===== src/rtl/debounce_pkg.sv =====
// Shared types and constants for the push-button debouncer.
package debounce_pkg;

    typedef enum logic [1:0] {
        S_LOW  = 2'd0,
        W_HIGH = 2'd1,
        S_HIGH = 2'd2,
        W_LOW  = 2'd3
    } db_state_t;

    // 10 ms worth of stable samples at a 100 MHz board clock.
    localparam int DB_CNT_100MHZ_10MS = 1000000;

endpackage


===== src/rtl/debounce_channel.sv =====
// One debounced input: 2-flop synchronizer, level-qualification FSM and
// stability counter, with registered level and edge pulses.
module debounce_channel
    import debounce_pkg::*;
#(
    parameter int CNT_MAX = DB_CNT_100MHZ_10MS
) (
    input  logic clk,
    input  logic rst_n,
    input  logic i_btn,
    output logic o_db,
    output logic o_rise,
    output logic o_fall
);

    localparam int CNT_W = $clog2(CNT_MAX + 1);
    localparam logic [CNT_W-1:0] CNT_LAST = CNT_W'(CNT_MAX - 1);

    logic             r_sync1;
    logic             r_sync2;
    db_state_t        r_state;
    logic [CNT_W-1:0] r_cnt;
    logic             r_db;
    logic             r_rise;
    logic             r_fall;

    db_state_t        w_state_nxt;
    logic [CNT_W-1:0] w_cnt_nxt;
    logic             w_db_nxt;
    logic             w_rise_nxt;
    logic             w_fall_nxt;

    always_ff @(posedge clk or negedge rst_n) begin
        if (!rst_n) begin
            r_sync1 <= 1'b0;
            r_sync2 <= 1'b0;
        end else begin
            r_sync1 <= i_btn;
            r_sync2 <= r_sync1;
        end
    end

    always_ff @(posedge clk or negedge rst_n) begin
        if (!rst_n) begin
            r_state <= S_LOW;
            r_cnt   <= '0;
            r_db    <= 1'b0;
            r_rise  <= 1'b0;
            r_fall  <= 1'b0;
        end else begin
            r_state <= w_state_nxt;
            r_cnt   <= w_cnt_nxt;
            r_db    <= w_db_nxt;
            r_rise  <= w_rise_nxt;
            r_fall  <= w_fall_nxt;
        end
    end

    // The counter only advances while the synchronized level disagrees with
    // the accepted level; any agreement sends the channel back to its stable state.
    always_comb begin
        w_state_nxt = r_state;
        w_cnt_nxt   = r_cnt;
        w_rise_nxt  = 1'b0;
        w_fall_nxt  = 1'b0;
        unique case (r_state)
            S_LOW: begin
                if (r_sync2) begin
                    w_state_nxt = W_HIGH;
                    w_cnt_nxt   = '0;
                end
            end
            W_HIGH: begin
                if (!r_sync2) begin
                    w_state_nxt = S_LOW;
                    w_cnt_nxt   = '0;
                end else if (r_cnt == CNT_LAST) begin
                    w_state_nxt = S_HIGH;
                    w_cnt_nxt   = '0;
                    w_rise_nxt  = 1'b1;
                end else begin
                    w_cnt_nxt = r_cnt + CNT_W'(1);
                end
            end
            S_HIGH: begin
                if (!r_sync2) begin
                    w_state_nxt = W_LOW;
                    w_cnt_nxt   = '0;
                end
            end
            W_LOW: begin
                if (r_sync2) begin
                    w_state_nxt = S_HIGH;
                    w_cnt_nxt   = '0;
                end else if (r_cnt == CNT_LAST) begin
                    w_state_nxt = S_LOW;
                    w_cnt_nxt   = '0;
                    w_fall_nxt  = 1'b1;
                end else begin
                    w_cnt_nxt = r_cnt + CNT_W'(1);
                end
            end
            default: begin
                w_state_nxt = S_LOW;
                w_cnt_nxt   = '0;
            end
        endcase
        w_db_nxt = (w_state_nxt == S_HIGH) || (w_state_nxt == W_LOW);
    end

    assign o_db   = r_db;
    assign o_rise = r_rise;
    assign o_fall = r_fall;

endmodule


===== src/rtl/button_debouncer.sv =====
// Multi-channel button/switch conditioner: one independent debounce_channel
// per input bit.
module button_debouncer
    import debounce_pkg::*;
#(
    parameter int WIDTH   = 3,
    parameter int CNT_MAX = DB_CNT_100MHZ_10MS
) (
    input  logic             clk,
    input  logic             rst_n,
    input  logic [WIDTH-1:0] btn_in,
    output logic [WIDTH-1:0] btn_db,
    output logic [WIDTH-1:0] rise_pulse,
    output logic [WIDTH-1:0] fall_pulse
);

    if (CNT_MAX < 1) begin : g_bad_cnt_max
        $error("button_debouncer: CNT_MAX must be >= 1");
    end

    for (genvar gi = 0; gi < WIDTH; gi++) begin : g_chan
        debounce_channel #(
            .CNT_MAX (CNT_MAX)
        ) u_chan (
            .clk    (clk),
            .rst_n  (rst_n),
            .i_btn  (btn_in[gi]),
            .o_db   (btn_db[gi]),
            .o_rise (rise_pulse[gi]),
            .o_fall (fall_pulse[gi])
        );
    end

endmodule


===== config.mk =====
export PLATFORM = ihp-sg13g2
export DESIGN_NAME = button_debouncer
export DESIGN_NICKNAME = d
export VERILOG_FILES = /design/src/rtl/debounce_pkg.sv /design/src/rtl/debounce_channel.sv /design/src/rtl/button_debouncer.sv
export SDC_FILE = /design/constraint.sdc
export NUM_CORES = 1
export LEC_CHECK = 0
export ABC_AREA = 1
export ABC_CLOCK_PERIOD_IN_PS = 2000
export BUFFER_PORTS_ARGS = -buffer_cell sg13g2_buf_2
export CAP_MARGIN = 10
export CORE_MARGIN = 22
export CORE_UTILIZATION = 40
export DETAILED_ROUTE_END_ITERATION = 10
export SKIP_LAST_GASP = 1
export SLEW_MARGIN = 20
export SYNTH_ARGS = -nofsm -noshare
export SYNTH_HDL_FRONTEND = slang
export SYNTH_SLANG_ARGS = --single-unit

===== constraint.sdc =====
create_clock -name clk -period 2 [get_ports clk]
set_input_delay 0.3 -clock clk [delete_from_list [all_inputs] [get_ports clk]]
set_output_delay 0.3 -clock clk [all_outputs]
set_load 0.02 [all_outputs]

==> results.md, run 1 <==
* Final hold vios at 0
* Crit path DAT at 2100 ps
* Fin crit period at 1880 ps
* Slowest stage delay, CP at 200 ps
* Slack of the critical path at 117 ps
* Vias per cell at 5.97
* Largest net degree at the start of global routing at 17
* CTS tree: done
* WP data required at 2210 ps
* Post-DP Area at 7210 µm²
* Most frequent cells in the layout: inv_1, nand2_1, dfrbpq_1, o21ai_1, nand3_1
* Setup TNS at 0 ps
* Worst path slowest cell: dfrbpq_1
* CP cell instances: nand2_2, nor2_2, nand2_2, nor2_2, nand2_2, nor2_2, nand3_1, nor2_2, nand4_1, buf_2, nor3_2, nand3_1, nor2_2, nand2_2, nand3_1, nand2_1
* Worst Setup End Kind: flip-flop
* Die Ht at 177 µm
* Worst-path clk slew at 30 ps
* Share of post-route cells with drive strength above 1 at 11.7%
* Final setup fails at 0
* TritonCTS Sinks at 78
* H-tree level count at 4
* Initial cell density of the core at 41.4%
* Hold endpoint: g_chan[1].u_chan.r_sync1
* Area delta synth->final at 9.93%
* Period utilization at 94.2%
* Syn_nets at 479
* Mapped Cells at 474
* Max IR drop VDD at 0.00415 V
* Reg-to-reg startpoint: g_chan[0].u_chan.r_cnt[0]
* Most frequent CP cell: nor2_2
* CP Class: reg2reg
* Startpoint types: flip-flop
* Root buffer cell: buf_4
* Design area at 7750 µm²
* Tapcell Cnt at 0
* Hold slack at 56.3 ps
* FF-to-FF End: g_chan[0].u_chan.r_cnt[18]
* Clock latency on the worst-skew pair at 340 ps
* Hold/Removal Path Class: in2reg
* Max_cap viols at 0
* Power per cell area at 414 nW/µm²
* I/O Buffers at 13
* First-pass DRT Iterations at 4
* Outcome: finished with violations
* Failing checks: fanout limit
* WL per Instance at 20.1 µm
* Final ANT Viol Nets at 0
* Grt total ovfl at 0
* DRC errors left at 0
* Gp weighted congestion at 0.471
* Clock skew at 12.0 ps
* Final slew viol count at 0
* Vias in the first global route at 3185
* Worst Reg-to-Reg Cells at 16
* Initial antenna violation count at 0
* Max FO, Critical Path at 4
* Die ar. at 31300 µm²
* Max-fanout violation count at 1
* Max Root-Sink Buffers at 2
* Final nets at 534
* First DRT Iteration DRCs at 160
* Standard-cell row count at 34
* RSZ-0062 raised after global routing: yes
* Commonest non-fill, non-tap cell in the layout: inv_1
* Mapped Area at 7050 µm²
* Count of cell types in the netlist at 22
* Seq/Total Area, Yosys at 54.2%
* Total GRT Usage at 4.92%
* Post-Route WL at 10.6 mm
* Fmax at 0.531 GHz
* Hold path cells at 1
* Yosys reg bits at 78
* Io pins at 14
* DP Wirelength at 7.95 mm
* TritonCTS buffer count at 17
* Actual slew at the worst max-slew pin at 303 ps
* Number of antenna diodes at 0
* Syn avg cell area at 14.9 µm²
* First-pass GRT wire length at 17.9 mm
* Dpl ws at 105 ps
* Core Footprint at 17000 µm²
* R2R Setup Slk at 120 ps
* Chip Width at 177 µm
* Leak pwr at 0.607 µW
* Hold Path Origin: btn_in[1]
* Synthesis Warnings at 1
* Max_slew headroom at 87.9%
* Vias at 3160
worst max path at each step:
| stage | depth (start not counted) | endpoint | start | slack, ps |
|---|---|---|---|---|
| 6_report | 16 | g_chan[0].u_chan.r_cnt[18] | g_chan[0].u_chan.r_cnt[0] | 120 |
| 5_1_grt | 16 | g_chan[0].u_chan.r_cnt[18] | g_chan[0].u_chan.r_cnt[1] | -90 |
| 4_1_cts | 14 | g_chan[0].u_chan.r_cnt[19] | g_chan[0].u_chan.r_cnt[1] | 100 |
| 3_5_place_dp | 15 | g_chan[0].u_chan.r_cnt[19] | g_chan[0].u_chan.r_cnt[1] | 110 |
| 3_3_place_gp | 14 | g_chan[0].u_chan.r_cnt[19] | g_chan[0].u_chan.r_cnt[1] | 180 |
| 2_1_floorplan | 15 | g_chan[0].u_chan.r_cnt[19] | g_chan[0].u_chan.r_cnt[1] | 380 |
where the power goes:
part / internal (µW) / switching (µW) / total (µW)
sequential: 2120 / 6.95 / 2130
clock: 605 / 396 / 1000
combinational: 19.4 / 59.2 / 78.7
Yosys cell counts:
cell,count,area (µm²)
nor2b_2,1,12.7
nand2b_1,2,18.1
xnor2_1,4,58.1
nand4_1,12,131
dfrbpq_1,78,3820
nand2_2,10,109
nor2_1,16,116
nand2_1,82,595
nor2b_1,4,36.3
nor3_2,9,147
a21oi_1,5,45.4
nor2_2,9,98.0
o21ai_1,62,562
and2_1,1,9.07
buf_1,17,123
a21oi_2,1,14.5
nor4_1,5,54.4
nand3_1,56,508
nand3b_1,2,25.4
nor3_1,7,63.5
a22oi_1,2,21.7
inv_1,89,484
cells by family after synthesis:
group	Yosys count	synth area share [%]
AOI/OAI and AO/OA	70	9.13
buffers and inverters	106	8.62
xor gates and xnor gates	4	0.823
DFF	78	54.2
and+or+nand+nor	216	27.3
flip-flops by register name, summed over array words and instances, names as in the netlist:
signal	cells
g_chan.u_chan.r_cnt	60
g_chan.u_chan.o_db	3
g_chan.u_chan.o_fall	3
g_chan.u_chan.o_rise	3
g_chan.u_chan.r_state	3
g_chan.u_chan.r_sync1	3
g_chan.u_chan.r_sync2	3
metrics by stage:
stage | power [µW] | utilization, % | instances
floorplan | 2190 | - | 474
global placement | 2230 | 42.3 | 492
detailed placement | 2230 | 42.3 | 492
CTS | 3240 | 44.7 | 511
global route | 3300 | 45.5 | 529
finish | 3210 | 45.5 | 529
critical path, delay by kind of cell (launching register included):
kind | cells | cell delay [ps]
buf+inv | 1 | 120
flops | 1 | 200
simple gates | 15 | 1430
cell type report:
cell class                      instances  area [µm²]
Inverter                               89         484
Sequential cell                        78        3820
Timing Repair Buffer                   53         421
Fill cell                            1037        9270
Clock inverter                          2        10.9
Clock buffer                           17         392
Multi-Input combinational cell        290        2630
per-layer routing:
layer   track usage (%)  routed length [µm]  vias up  share of wire [%]
Metal4                0                 219        0                2.1
Metal5                0                   0        -                  0
Metal3             7.84                4730       54                 44
Metal1                -                   -     1703                  -
Metal2             12.4                5690     1403                 53
timing repair:
item / in CTS / in global routing
setup endpoints to repair: 0 / 11
hold buffers: 0 / 1
gates resized for setup: 0 / 0
setup buffers: 0 / 17
hold endpoints to repair: 0 / 1
Power figures use the tool's default switching activity.
==> inputs of run 2 (changes only) <==
CORE_UTILIZATION = 60   (was 40)
CTS_CLUSTER_DIAMETER = 150   (was default)
PLACE_DENSITY = 0.81   (was default)
SLEW_MARGIN = 0   (was 20)
==> results.md, run 2 (synthesis results as in run 1) <==
* Fin crit period at 1880 ps (-6.46 ps)
* Failing checks: fanout limit
* CP Class: reg2reg
* Max-fanout violation count at 1 (unchanged)
* Root buffer cell: buf_4
* Dpl ws at 91.1 ps (-14.3 ps)
* Startpoint types: flip-flop
* Share of post-route cells with drive strength above 1 at 12.2% (+0.47 points)
* Number of fill cells at 544 (-48%)
* DP Wirelength at 7.38 mm (-7.2%)
* Clock latency on the worst-skew pair at 330 ps (about the same)
* Area delta synth->final at 10.4%
* Vias at 3171 (+0.35%)
* Net switching power at 446 µW (-3.3%)
* Initial antenna violation count at 0 (unchanged)
* Worst-path clk slew at 30 ps (about the same)
* Max IR drop VDD at 0.00467 V (+13%)
* I/O Buffers at 13 (unchanged)
* RSZ-0062 raised after global routing: yes
* Slack of the critical path at 123 ps (+6.46 ps)
* First-pass DRT Iterations at 4 (unchanged)
* Logic pwr share at 2.4% (about the same)
* WP data required at 2200 ps (about the same)
* Power per cell area at 410 nW/µm² (-0.90%)
* Total GRT Usage at 6.16% (+1.2 points)
* Worst Setup End Kind: flip-flop
* Initial cell density of the core at 61.7% (+20 points)
* Hold slack at 53.8 ps (-2.47 ps)
* Io pins at 14 (unchanged)
* Most frequent cells in the layout: inv_1, nand2_1, dfrbpq_1, o21ai_1, nand3_1
* Fmax at 0.533 GHz (+0.34%)
* WL per Instance at 18.9 µm (-6.2%)
* Max Root-Sink Buffers at 2 (unchanged)
* Core Footprint at 11400 µm² (-33%)
* Vias in the first global route at 2958 (-7.1%)
* Leak pwr at 0.269 µW (-56%)
* TritonCTS Sinks at 78 (unchanged)
* Largest Register: g_chan.u_chan.r_cnt
* Post-DP Area at 7220 µm² (+0.15%)
* Final setup fails at 0 (unchanged)
* Total power draw at 3190 µW (-0.50%)
* Final ANT Viol Nets at 0 (unchanged)
* Design area at 7790 µm² (+0.40%)
* Actual slew at the worst max-slew pin at 268 ps (-35.1 ps)
* Hold/Removal Path Class: in2reg
* Gp weighted congestion at 0.481 (+2.1%)
* Tapcell Cnt at 0 (unchanged)
* First-pass GRT wire length at 16.8 mm (-6.2%)
* TritonCTS buffer count at 17 (unchanged)
* Crit path DAT at 2070 ps (-30 ps)
* Setup TNS at 0 ps (unchanged)
* DRC errors left at 0 (unchanged)
* Die Ht at 152 µm (-14%)
* Outcome: finished with violations
* Int Power at 2750 µW (about the same)
* CTS tree: done
* Clk pwr share at 30.9% (-0.3 points)
* Register share of total power at 66.7% (+0.4 points)
* H-tree level count at 4 (unchanged)
* Clock skew at 6.08 ps (-5.94 ps)
* Standard-cell row count at 28 (-18%)
* Period utilization at 93.8% (-0.32 points)
* Max_slew headroom at 89.3% (+1.4 points)
* Post-Route WL at 10.1 mm (-5.5%)
* Vias per cell at 5.95 (-0.40%)
* Sw Ratio at 14.0% (-0.41 points)
* R2R Setup Slk at 120 ps (about the same)
* Die ar. at 23200 µm² (-26%)
* Number of antenna diodes at 0 (unchanged)
* Largest net degree at the start of global routing at 17 (unchanged)
* First DRT Iteration DRCs at 233 (+46%)
* Chip Width at 152 µm (-14%)
* Max FO, Critical Path at 6 (+2)
* Max reg flops at 60 (unchanged)
* Grt total ovfl at 0 (unchanged)
* Final hold vios at 0 (unchanged)
* Commonest non-fill, non-tap cell in the layout: inv_1
* Final slew viol count at 0 (unchanged)
* Max_cap viols at 0 (unchanged)
* Final nets at 538 (+0.75%)
[run 2: power groups by stage]
stage | combinational, µW | clock [µW] | sequential [µW]
floorplan | 37.9 | 0 | 2150
global placement | 75.3 | 0 | 2150
detailed placement | 77.7 | 0 | 2150
CTS | 78.0 | 1020 | 2130
global route | 87.9 | 1070 | 2130
finish | 76.9 | 987 | 2130
[run 2: routing by layer]
metal,wire length (µm),GRT usage [%]
Metal5,0,0
Metal4,351,0.0786
Metal3,4180,9.11
Metal2,5520,16.3
[run 2: through the flow]
stage                     util (%)  instances
final                         68.1        533
after global routing          68.1        533
after CTS                     66.7        512
after detailed placement      63.2        493
after global placement        63.2        493
after floorplan                  -        474
[run 2: cell type report]
type | count | area (µm²) | area share (%)
clock inverter | 2 | 10.9 | 0.140
inverter | 89 | 484 | 6.22
multi-input combinational | 290 | 2630 | 33.7
sequential | 78 | 3820 | 49.1
clock buffer | 17 | 392 | 5.03
timing repair buffer | 57 | 452 | 5.80
[run 2: repair_timing]
action / CTS / global route
setup endpoints to repair: 0 / 7
setup buffers: 0 / 21
hold buffers: 0 / 0
resized for setup: 0 / 0
endpoints found under the hold margin: 0 / 0
[run 2: final timing paths]
kind | start | cells past startpoint | to
worst max-delay path | g_chan[1].u_chan.r_cnt[1] | 17 | g_chan[1].u_chan.r_cnt[17]
worst min-delay path | btn_in[0] | 1 | g_chan[0].u_chan.r_sync1
min in group asynchronous | rst_n | 1 | g_chan[1].u_chan.r_cnt[17]
worst min register to register | g_chan[0].u_chan.r_sync1 | 0 | g_chan[0].u_chan.r_sync2
worst max register to register | g_chan[1].u_chan.r_cnt[1] | 17 | g_chan[1].u_chan.r_cnt[17]
max in group asynchronous | rst_n | 4 | g_chan[0].u_chan.r_cnt[16]
[run 2: critical path, stage by stage (launching register included)]
cell,delay [ps]
dfrbpq_1,190
nand2_2,80
nor2_2,90
nand2_2,80
nor2_2,80
nand2_2,90
nor3_2,130
nand2_2,90
nor2_2,80
nand2_2,70
nor3_2,120
nand3_1,110
buf_4,110
nor3_2,170
inv_1,80
nand2_1,50
nand3_1,80
o21ai_1,50
